## src/rtl/hsync_sequencer.sv

```systemverilog
// Horizontal line timing for the TIA: /4 colour-clock phase, 57-count line, HBLANK/HSYNC/CBURST latches, RSYNC/WSYNC/HMOVE.
// Optional colour burst generation is enabled by defining TIA_HSYNC_CBURST_EN; otherwise cburst is tied low.
module hsync_sequencer #(
  parameter int LINE_COUNTS     = 57,
  parameter int HSYNC_SET       = 4,
  parameter int HSYNC_RST       = 8,
  parameter int CBURST_SET      = 8,
  parameter int CBURST_RST      = 12,
  parameter int HBLANK_RST      = 17,
  parameter int HBLANK_LATE_RST = 19
) (
  input  logic       clk,
  input  logic       reset,
  input  logic       rsync,
  input  logic       wsync,
  input  logic       hmove,
  output logic [5:0] hcount,
  output logic [1:0] phase,
  output logic       line_start,
  output logic       hblank,
  output logic       hsync,
  output logic       cburst,
  output logic       rdy
);

  localparam logic [5:0] LAST_CNT   = 6'(LINE_COUNTS - 1);
  localparam logic [5:0] HS_SET_CNT = 6'(HSYNC_SET);
  localparam logic [5:0] HS_RST_CNT = 6'(HSYNC_RST);
  localparam logic [5:0] HB_RST_CNT = 6'(HBLANK_RST);
  localparam logic [5:0] HB_LATE_CNT = 6'(HBLANK_LATE_RST);

  // Elaboration-time guard on the timing parameters.
  if (!((HSYNC_SET > 0) && (HSYNC_SET < HSYNC_RST) && (HSYNC_RST < LINE_COUNTS) &&
        (CBURST_SET < CBURST_RST) &&
        (HBLANK_RST < HBLANK_LATE_RST) && (HBLANK_LATE_RST < LINE_COUNTS) &&
        (LINE_COUNTS <= 64))) begin : g_bad_params
    $error("hsync_sequencer: illegal timing parameters");
  end

  logic       hmove_latch;
  logic       wrap;
  logic       lstart;
  logic       cnt_step;
  logic [5:0] nxt_count;

  always_comb begin
    wrap      = (hcount == LAST_CNT) && (phase == 2'd3);
    lstart    = rsync || wrap;
    // Event decode happens only on edges that advance hcount within the line.
    cnt_step  = (phase == 2'd3) && !lstart;
    nxt_count = hcount + 6'd1;
  end

  always_ff @(posedge clk or posedge reset) begin
    if (reset) begin
      hcount      <= 6'd0;
      phase       <= 2'd0;
      line_start  <= 1'b0;
      hblank      <= 1'b1;
      hsync       <= 1'b0;
      hmove_latch <= 1'b0;
      rdy         <= 1'b1;
    end else begin
      phase      <= rsync ? 2'd0 : phase + 2'd1;
      line_start <= lstart;
      rdy        <= wsync ? 1'b0 : (lstart ? 1'b1 : rdy);
      if (lstart) begin
        hcount      <= 6'd0;
        hblank      <= 1'b1;
        hsync       <= 1'b0;
        hmove_latch <= 1'b0;
      end else begin
        if (hmove) hmove_latch <= 1'b1;
        if (cnt_step) begin
          hcount <= nxt_count;
          if (nxt_count == HS_SET_CNT)
            hsync <= 1'b1;
          else if (nxt_count == HS_RST_CNT)
            hsync <= 1'b0;
          // The latch value from before this edge decides; a same-edge hmove is too late.
          if ((nxt_count == HB_RST_CNT) && !hmove_latch)
            hblank <= 1'b0;
          if (nxt_count == HB_LATE_CNT)
            hblank <= 1'b0;
        end
      end
    end
  end

`ifdef TIA_HSYNC_CBURST_EN
  localparam logic [5:0] CB_SET_CNT = 6'(CBURST_SET);
  localparam logic [5:0] CB_RST_CNT = 6'(CBURST_RST);

  always_ff @(posedge clk or posedge reset) begin
    if (reset) begin
      cburst <= 1'b0;
    end else if (lstart) begin
      cburst <= 1'b0;
    end else if (cnt_step) begin
      if (nxt_count == CB_SET_CNT)
        cburst <= 1'b1;
      else if (nxt_count == CB_RST_CNT)
        cburst <= 1'b0;
    end
  end
`else
  assign cburst = 1'b0;
`endif

endmodule
```

## config.mk

```make
export PLATFORM = ihp-sg13g2
export DESIGN_NAME = hsync_sequencer
export DESIGN_NICKNAME = d
export VERILOG_FILES = /design/src/rtl/hsync_sequencer.sv
export SDC_FILE = /design/constraint.sdc
export NUM_CORES = 1
export LEC_CHECK = 0
export ABC_AREA = 1
export BUFFER_PORTS_ARGS = -buffer_cell sg13g2_buf_2
export CAP_MARGIN = 10
export CORE_AREA = 24 24 87 90
export DETAILED_ROUTE_END_ITERATION = 6
export DIE_AREA = 0 0 111 114
export GPL_TIMING_DRIVEN = 0
export SLEW_MARGIN = 20
export SYNTH_ARGS = -nofsm -noshare
export SYNTH_HDL_FRONTEND = slang
export SYNTH_SLANG_ARGS = --single-unit
```

## constraint.sdc

```tcl
create_clock -name clk -period 0.8 [get_ports clk]
set_input_delay 0.04 -clock clk [delete_from_list [all_inputs] [get_ports clk]]
set_output_delay 0.04 -clock clk [all_outputs]
set_load 0.02 [all_outputs]
```

# Word level (Yosys, flattened, before mapping)
# Cells that the tools add are included.
[op_classes]
magnitude_cmp = 0
bitwise = 0
mul = 0
n_addsub = 2
n_shift = 0
reduce_logical = 13
div_mod_pow = 0
n_eq_ne = 6
n_mux = 15
[op_table]
columns = ["operator", "n"]
rows = [
  ["equality test 6 x 5 -> 1 bit, second input constant", 2],
  ["2-to-1 mux 1 bit", 12],
  ["2-to-1 mux 6 bit", 2],
  ["adder 6 x 1 -> 6 bit, second input constant", 1],
  ["equality test 6 x 3 -> 1 bit, second input constant", 1],
  ["equality test 6 x 4 -> 1 bit, second input constant", 1],
  ["equality test 6 bit, second input constant", 1],
  ["nonzero test 2 bit", 3],
  ["nonzero test 3 bit", 2],
  ["AND reduction 2 bit", 2],
  ["logical AND 1 bit", 3],
  ["adder 2 x 1 -> 2 bit, second input constant", 1],
  ["equality test 2 bit, second input constant", 1],
  ["logical NOT 1 bit", 2],
  ["2-to-1 mux 2 bit", 1],
  ["logical OR 1 bit", 1],
]
[totals]
out_inout_bits = 13
mem_count = 0
register_bits = 13
latch_bits = 0
rom_bits = 0
ram_bits = 0
elab_cells = 43
inputBits = 5

# Longest topological paths before layout
# Gate-level depths: netlist (run 1).
[depth]
word_depth = 7
mapped_depth = 8
depth_no_buf = 8

# Least setup slack after synthesis (run 1)
# Ideal clock, no wire load.
[synth_path]
path_kind = "register -> register"
startpoint = "reg hcount[0]"
endpoint = "reg hcount[5]"
setup_time_ns = 0.119
required_time_ns = 0.681
n_path_buf = 0
t_arrival_ns = 0.707
period_less_slack_ns = 0.826
path_stages_with_launch = 6
slack_ns = -0.026
cell_sequence = "dfrbpq_1 -> nand2_1 -> a21oi_2 -> nand3_1 -> nand2_1 -> nor2b_2"
[synth_via]
elab_chain_len = 6
elab_cells_between_ends = 9
classes_between = "add/sub (1); eq/ne (1); mux (2); reduce/logical (5)"
[synth_lines]
columns = ["element", "line", "text"]
rows = [
  ["from (decl)", "17", "output logic [5:0] hcount,"],
  ["from (signal assigned)", "75", "hcount <= nxt_count;"],
  ["parallel branches: the longest is 6 deep, another holds adder 6 x 1 -> 6 bit", "--", ""],
]
# Several ways; the timed one is not identified. The select of a mux whose other input is x is not followed.
# A chain may end at the register's enable or synchronous reset.

# Worst setup path in the final report (run 1)
[layout_path]
startpoint = "reg hcount[0]"
endpoint = "reg hmove_latch"
[layout_via]
elab_chain_len = 4
elab_cells_between_ends = 5
classes_between = "eq/ne (1); mux (1); reduce/logical (3)"
[layout_lines]
columns = ["element", "line", "text"]
rows = [
  ["equality test 6 bit *", "47", "wrap = (hcount == LAST_CNT) && (phase == 2'd3);"],
  ["logical AND 1 bit *", "47", ""],
  ["logical OR 1 bit *", "48", "lstart = rsync || wrap;"],
  ["via lstart", "42", "logic lstart;"],
  ["2-to-1 mux 1 bit / nonzero test 2 bit (equally long branches)", "--", ""],
  ["to (signal assigned)", "61", "hmove_latch <= 1'b0;"],
  ["to (signal assigned)", "71", "hmove_latch <= 1'b0;"],
  ["to (signal assigned)", "73", "if (hmove) hmove_latch <= 1'b1;"],
  ["to (decl)", "40", "logic hmove_latch;"],
]
# Mark *: on every way through the listed nets, which the timed path passes. The rest lies on a longest branch.

==> impl_metrics.yaml, run 1 <==
outcome:
  status: "complete, but fails checks"
  failed_checks: "setup timing"
global_route:
  antenna_found_initial: 0
  overflow: 0
  grt_max_degree: 9
  first_global_vias: 552
  grt_pass1_wl_mm: 3.729
  grt_usage_pct: 2.827
timing:
  timing.final.crit_share_pct: 108.7
  drv_slew: 0
  fmax_mhz: 1150
  rsz0062_at_grt: "true"
  worstMarginPinSlew_ns: 0.2376
  drv_fanout: 0
  fin_crit_ns: 0.8699
  slew_headroom_pct: 90.52
  setup_viol: 9
  fin_hold_ws_ns: 0.02893
  worst_slack_ns: -0.06992
  hold_viol_final: 0
  fin_worst_skew_ns: 0.01050
cells_and_area:
  fin_util_pct: 38.93
  stdcell_count: 112
  final_cell_area_um2: 1481
  diodes: 0
  regArea_um2: 649.6
  layout_commonest_cell: "buf_2"
  multi_input_area_um2: 408.2
  drive_above_1_share_pct: 35.71
  mostFrequentLayoutCells: "buf_2, buf_1, nor2_1, inv_1"
  syn_to_final_growth_pct: 31.19
  layout.nets: 118
  num-fill-cells: 263
placed_design:
  portBuffers: 16
  gp_congestion: 0.5380
  dpl.cell_count: 91
  dp_hpwl_mm: 1.717
  placed_cell_area_um2: 1299
die:
  io_pins: 18
  die_w_um: 111
  row_count: 16
  core-area_um2: 3803
  initial_utilization_pct: 29.68
  tap_cells: 0
  die_y_um: 114
  design.die.area_um2: 12650
yosys:
  syn-num-nets: 78
  synth_cells: 73
  synth_top_area_share_pct: 56.43
  synthTopCellsByArea: "dfrbpq_1, nor2_1, nand2_1"
  postSynthAreaPerCell_um2: 15.46
  ys_types: 18
  synth_area_um2: 1129
  yosys.area.top_type: "dfrbpq_1"
  ys_ff_latch: 13
  yosys_warnings: 1
  seq_area_frac_synth_pct: 56.43
clock_tree:
  cts_buffers: 3
  htree_levels: 1
  clk_pin_slew_ns: 0.08
  root_buffer: "buf_2"
  clk_latency_ns: 0.18
  clock_path_buffers: 2
  cts_sinks: 13
  tritoncts: "done"
drt:
  ant_nets: 0
  wirelength_mm: 2.432
  vias_per_cell: 5.045
  wl_per_cell_um: 21.71
  drtPass1Iterations: 4
  drtIter0Drc: 44
  vias: 565
  post-route-drc-count: 0
worst_setup_path:
  critical_path.max_fanout: 8
  startpoint_type: "register"
  path_class: "register to register"
  required_ns: 0.86
  cp-end-kind: "register"
  worstPathArrival_ns: 0.93
power_and_ir_drop:
  power.leakage_uw: 0.1489
  power_density_nw_per_um2: 857.5
  ir_worst_vdd_v: 0.002808
worst_hold_path:
  hold_path_class: "primary input to register"
run:
  cap_violations: 0
## kinds of logic (layout without fill, tap and decap cells)
logic type	after synthesis	in the layout	share of synthesized area [%]
AOI/OAI and AO/OA	6	6	5.305
buffers and inverters	14	53	7.878
DFF	13	13	56.43
other	1	1	0.6431
and+or+nand+nor	39	39	29.74
## worst max-delay path, stage by stage (launching register included)
cell and delay, ns:
dfrbpq_2 0.22, inv_2 0.04, nand2_2 0.05, nor2_1 0.07, nand3_1 0.11, nand2_2 0.12, buf_1 0.10, a21oi_2 0.03
## cell usage after synthesis
library cell,count
dfrbpq_1,13
nor2_1,11
inv_1,9
nand2_1,9
nand3_1,4
nor3_1,4
a21oi_1,3
inv_2,3
nand2_2,3
nand4_1,3
nor2b_1,2
nor2b_2,2
o21ai_1,2
a21oi_2,1
buf_1,1
inv_4,1
nand2b_1,1
tielo,1
## flip-flops by register name, indices dropped and copies added (netlist names)
| name | cells |
|---|---|
| hblank | 1 |
| hcount | 6 |
| hmove_latch | 1 |
| hsync | 1 |
| line_start | 1 |
| phase | 2 |
| rdy | 1 |
## cell type report
class	count	area share [%]
Tie cell	1	0.4902
Clock inverter	1	0.3676
Sequential cell	13	43.87
Clock buffer	3	1.838
Inverter	13	5.515
Timing Repair Buffer	35	19.85
Multi-Input combinational cell	45	27.57
Buffer	1	0.4902
## where the power goes
part	switching, µW	internal (µW)
Clock	138	79.4
Sequential	16.1	905
Combinational	75.7	55.5
## per-stage QoR
stage | setup WS, ns | TNS [ns] | power [µW]
5_1_grt | -0.1220 | -0.9472 | 1324
3_5_place_dp | -0.04620 | -0.07762 | 1046
6_report | -0.06992 | -0.4334 | 1270
4_1_cts | -0.03294 | -0.08379 | 1270
2_1_floorplan | 0.01806 | 0 | 1000
3_3_place_gp | -0.01937 | -0.03178 | 1041
## worst paths after layout
| kind | depth (start not counted) | start | slack, ns | to |
|---|---|---|---|---|
| worst max-delay path | 7 | hcount[0] | -0.07 | hmove_latch |
| worst max register to register | 7 | hcount[0] | -0.07 | hmove_latch |
| max in group asynchronous | 3 | reset | 0.44 | hsync |
| worst min-delay path | 3 | wsync | 0.03 | rdy |
| worst min register to register | 2 | hblank | 0.31 | hblank |
| min in group asynchronous | 3 | reset | 0.24 | phase[1] |
## per-layer routing
metal   routed length, µm  GRT usage, %  vias to the layer above
Metal4                 52             0                        0
Metal2               1237         6.865                      240
Metal1                  -             -                      313
Metal5                  0             0                        -
Metal3               1142         4.717                       12
## what timing repair did
action                                  4_1_cts  5_1_grt
gates resized for setup                       2        3
endpoints found under the setup margin        5       11
setup buffers                                12        4
hold endpoints to repair                      1        0
pin swaps                                     3        3
hold buffers                                  1        0
(Power assumes the default switching activity.)
==> run 2, diff against run 1 <==
Settings changed: CTS_BUF_LIST from default to sg13g2_buf_4 sg13g2_buf_8.
==> run 2 against run 1 <==
Effect of this change:
- the flow still finishes with violations (setup timing)
- cell count increased by 3.6%
- power increased by 6.8%
- clock power increased by 32%
- global-route usage increased by 0.074 points
- sequential power increased by 0.7%
- non-clock buffer count increased by 4
- register-to-register slack improved by 0.03 ns
- die area unchanged
- maximum frequency increased by 3.5%
- core utilization increased by 1.1 points
- sequential share of layout area decreased by 1.1 points
==> impl_metrics.yaml, run 2 (synthesis results as in run 1) <==
outcome:
  status: "complete, but fails checks"
  failed_checks: "setup timing"
worst_setup_path:
  cp-end-kind: "register"
  worst-path-buf-inv: 1
  reg2reg_from: "phase[1]"
  required_ns: 0.87
  path_class: "register to register"
  cp-endpoint: "hsync"
  critPathSlowestCell: "dfrbpq_2"
  cp_top_family: "simple AND/OR/NAND/NOR gates"
  cp_cell_sequence: "nand2_2 -> a21oi_2 -> buf_2 -> nand4_1 -> nand2_1 -> nor2b_1"
  critPathMaxStageDelay_ns: 0.20
  ff2ff_setup_slack_ns: -0.04
  path_depth: 6
  r2r_cells: 6
  worstPathArrival_ns: 0.91
  critPathLaunch: "phase[1]"
  regToRegEndpoint: "hsync"
  startpoint_type: "register"
  critical_path.max_fanout: 6
clock_tree:
  tritoncts: "done"
  clock_path_buffers: 2
  cts_buffers: 3
  clk_pin_slew_ns: 0.05
  htree_levels: 1
  cts_sinks: 13
  root_buffer: "buf_4"
  clk_latency_ns: 0.18
global_route:
  first_global_vias: 562
  grt_max_degree: 9
  grt_pass1_wl_mm: 3.837
  antenna_found_initial: 0
  grt_usage_pct: 2.901
  overflow: 0
cells_and_area:
  layout.nets: 122
  stdcell_count: 116
  largest_reg_flops: 6
  syn_to_final_growth_pct: 34.89
  drive_above_1_share_pct: 34.48
  layout_commonest_cell: "buf_1"
  reg_top3: "hcount (6), phase (2)"
  largest-register: "hcount"
  diodes: 0
  mostFrequentLayoutCells: "buf_1, buf_2, inv_1, nor2_1"
drt:
  wirelength_mm: 2.604
  post-route-drc-count: 0
  drt-metal2-wl_mm: 1.384
  wl_per_cell_um: 22.45
  wl_metal4_um: 10
  highest_layer: "Metal4"
  vias: 585
  ant_nets: 0
  vias_per_cell: 5.043
  wl_metal3_mm: 1.208
  drtPass1Iterations: 4
  drtIter0Drc: 65
timing:
  worstMarginPinSlew_ns: 0.2467
  rsz0062_at_grt: "true"
  fmax_mhz: 1190
  timing.final.crit_share_pct: 105.0
  fin_worst_skew_ns: 0.005969
  slew_headroom_pct: 90.16
  drv_fanout: 0
  setup_viol: 8
  fin_crit_ns: 0.8402
  worst_slack_ns: -0.04016
  drv_slew: 0
  hold_viol_final: 0
worst_hold_path:
  hold_path_class: "primary input to register"
placed_design:
  gp_congestion: 0.5380
  place_ws_ns: -0.04620
  dp_hpwl_mm: 1.717
  dpl.cell_count: 91
  portBuffers: 16
run:
  cap_violations: 0
die:
  tap_cells: 0
  die_y_um: 114
  die_w_um: 111
  design.die.area_um2: 12650
  io_pins: 18
  core-area_um2: 3803
  initial_utilization_pct: 29.68
  row_count: 16
power_and_ir_drop:
  power.leakage_uw: 0.1486
  ir_worst_vdd_v: 0.004845
  power_density_nw_per_um2: 891.0
## run 2: cell count changes in the layout (fill, tap and decap cells not counted), sizes merged
cell / change
buf: +4
## run 2: routing by layer
layer,vias up,GRT usage [%]
Metal1,323,-
Metal2,256,7.327
Metal3,6,4.632
Metal4,0,0
Metal5,-,0
## run 2: through the flow
| stage | hold slack (ns) | cell area (µm²) | util, % | total power (µW) | setup TNS, ns |
|---|---|---|---|---|---|
| after floorplan | 0.09282 | 1139 | - | 1000 | 0 |
| after global placement | 0.1682 | 1285 | 33.78 | 1041 | -0.03178 |
| after detailed placement | 0.1701 | 1299 | 34.16 | 1046 | -0.07762 |
| after CTS | 0.02731 | 1461 | 38.41 | 1346 | -0.03795 |
| after global routing | 0.02730 | 1522 | 40.03 | 1408 | -0.7451 |
| final | 0.03259 | 1522 | 40.03 | 1356 | -0.2095 |
## run 2: cell type report
type	count	area, µm²
fill	252	2281
buffer	1	7.258
sequential	13	651.4
multi-input combinational	45	402.8
clock inverter	1	5.443
clock buffer	3	43.55
timing repair buffer	39	323.0
inverter	13	81.65
tie	1	7.258
## run 2: repair_timing
| action | 4_1_cts | 5_1_grt |
|---|---|---|
| gates resized for setup | 1 | 4 |
| pin swaps | 3 | 2 |
| endpoints found under the hold margin | 1 | 0 |
| setup buffers | 13 | 7 |
| endpoints found under the setup margin | 6 | 10 |
| hold buffers | 1 | 0 |
## run 2: worst reg2reg max path, stage by stage (launching register included)
cell	delay, ns
dfrbpq_2	0.20
nand2_2	0.08
a21oi_2	0.16
buf_2	0.12
nand4_1	0.09
nand2_1	0.05
nor2b_1	0.03
## run 2: power by group
part / switching (µW) / internal, µW / total [µW]
Combinational: 81.8 / 60.8 / 143
Clock: 144 / 142 / 286
Sequential: 15.1 / 912 / 927
Total: 241 / 1120 / 1360
## run 2: worst min-delay path by stage
stage	to	depth (start not counted)	slack, ns	from
floorplan	phase[0]	1	0.09	rsync
global placement	phase[0]	2	0.17	rsync
detailed placement	phase[0]	2	0.17	rsync
CTS	rdy	3	0.03	wsync
global route	rdy	3	0.03	wsync
finish	rdy	3	0.03	wsync
==> run 3, diff against run 2 <==
Settings changed: CELL_PAD_IN_SITES_DETAIL_PLACEMENT from default to 0, CELL_PAD_IN_SITES_GLOBAL_PLACEMENT from default to 1, PLACE_DENSITY_LB_ADDON from default to 0.1.
==> run 3 against run 2 <==
Effect of this change:
- the run still ends with setup timing unresolved
- via count fell by 4.8%
- sequential power barely moved
- sequential share of layout area fell by 1.5 points
- clock skew fell by 0.0026 ns
- combinational power barely moved
- routed wire length fell by 8.4%
- cell count rose by 1.7%
- register-to-register slack barely moved
- clock power fell by 3%
- core utilization rose by 1.5 points
- sequential cell count did not move
- largest cell class unchanged
==> impl_metrics.yaml, run 3 (synthesis results as in run 1) <==
worst_setup_path:
  worstPathArrival_ns: 0.91
  path_class: "register to register"
  cp-end-kind: "register"
  required_ns: 0.86
  startpoint_type: "register"
  critical_path.max_fanout: 7
clock_tree:
  root_buffer: "buf_4"
  clk_pin_slew_ns: 0.05
  cts_sinks: 13
  htree_levels: 1
  cts_buffers: 3
  clock_path_buffers: 2
  tritoncts: "done"
  clk_latency_ns: 0.17
power_and_ir_drop:
  p_int_uw: 1120
  finalPower_uw: 1351
  p_sw_share_pct: 17.07
  power_density_nw_per_um2: 855.6
  seqPwrFrac_pct: 68.8
  pwr-share-clk_pct: 20.6
  ir_worst_vdd_v: 0.002497
  p_sw_uw: 230.5
  power_frac_comb_pct: 10.6
  power.leakage_uw: 0.1415
timing:
  slew_headroom_pct: 90.39
  timing.final.crit_share_pct: 106.0
  drv_fanout: 0
  hold_viol_final: 0
  fmax_mhz: 1179
  fin_crit_ns: 0.8483
  worstMarginPinSlew_ns: 0.2409
  setup_viol: 10
  drv_slew: 0
  setup_tns_ns: -0.1966
  rsz0062_at_grt: "true"
  worst_slack_ns: -0.04829
  fin_worst_skew_ns: 0.003342
global_route:
  use_metal4_pct: 0
  grt_pass1_wl_mm: 3.780
  first_global_vias: 595
  grt-busiest-layer: "Metal2"
  grt_max_degree: 9
  grtUsagemetal3_pct: 4.348
  grt_util_metal2_pct: 7.289
  overflow: 0
  antenna_found_initial: 0
  grt_usage_pct: 2.810
placed_design:
  place_ws_ns: -0.04657
  dpl.cell_count: 91
  portBuffers: 16
  gp_congestion: 0.4886
  dp_hpwl_mm: 1.673
  placed_cell_area_um2: 1299
drt:
  vias_per_cell: 4.720
  drtPass1Iterations: 4
  wl_metal3_um: 993
  vias: 557
  drtIter0Drc: 21
  wl_per_cell_um: 20.22
  wl_metal4_um: 34
  post-route-drc-count: 0
  wirelength_mm: 2.386
  ant_nets: 0
  drt-metal2-wl_mm: 1.358
cells_and_area:
  largest-register: "hcount"
  final_cell_area_um2: 1579
  regArea_um2: 651.4
  layout.nets: 124
  drive_above_1_share_pct: 38.14
  syn_to_final_growth_pct: 39.87
  multi_input_area_um2: 424.6
  reg_top3: "hcount (6), phase (2)"
  mostFrequentLayoutCells: "buf_1, buf_2, inv_1, nor2_1, dfrbpq_2"
  layout_commonest_cell: "buf_1"
  largest_reg_flops: 6
  num-fill-cells: 266
  stdcell_count: 118
  diodes: 0
worst_hold_path:
  hold_path_class: "primary input to register"
run:
  cap_violations: 0
die:
  die_y_um: 114
  tap_cells: 0
  design.die.area_um2: 12650
  core-area_um2: 3803
  initial_utilization_pct: 29.68
  io_pins: 18
  die_w_um: 111
  row_count: 16
outcome:
  status: "complete, but fails checks"
  failed_checks: "setup timing"
## run 3: stage by stage
stage	util [%]	hold slack (ns)
detailed placement	34.16	0.1660
global placement	33.78	0.1648
CTS	37.83	0.01720
global route	41.51	0.01265
floorplan	-	0.09282
finish	41.51	0.02173
## run 3: timing repair
action,in CTS,in global routing
setup endpoints to repair,4,10
pin swaps,3,6
gates resized for setup,1,10
setup buffers,10,12
hold buffers,1,0
hold endpoints to repair,1,0
cloned,0,0
## run 3: final timing paths
path,to,start,cells past startpoint,slack (ns)
max in group asynchronous,hcount[1],reset,3,0.44
min,rdy,wsync,3,0.02
min in group asynchronous,hcount[3],reset,3,0.26
max reg2reg,hsync,phase[1],6,-0.05
max,hsync,phase[1],6,-0.05
min reg2reg,hblank,hblank,2,0.30
## run 3: routing by layer
layer / up-vias / share of wire [%]
Metal4: 0 / 1.4
Metal5: - / 0
Metal1: 327 / -
Metal2: 226 / 57
Metal3: 4 / 42
## run 3: worst max-delay path: stages, from the launching register on
cell and delay, ns:
dfrbpq_2 0.20, nand2_2 0.08, a21oi_2 0.17, buf_1 0.11, nand4_1 0.08, nand2_1 0.06
nor2b_2 0.03
## run 3: area by class of cell
cell class / count / share of cell area, %
repair buffers: 41 / 22.41
tie cells: 1 / 0.4598
flip-flops and latches: 13 / 41.26
multi-input cells: 45 / 26.90
clock inverters: 1 / 0.3448
plain buffers: 1 / 0.4598
inverters: 13 / 5.402
clock buffers: 3 / 2.759
## run 3: power by group through the flow
| stage | logic (µW) | clock network (µW) | registers, µW |
|---|---|---|---|
| final | 143 | 278 | 929 |
| after global routing | 162 | 323 | 931 |
| after CTS | 127 | 293 | 926 |
| after detailed placement | 105 | 0 | 942 |
| after global placement | 102 | 0 | 941 |
| after floorplan | 49.1 | 0 | 951 |
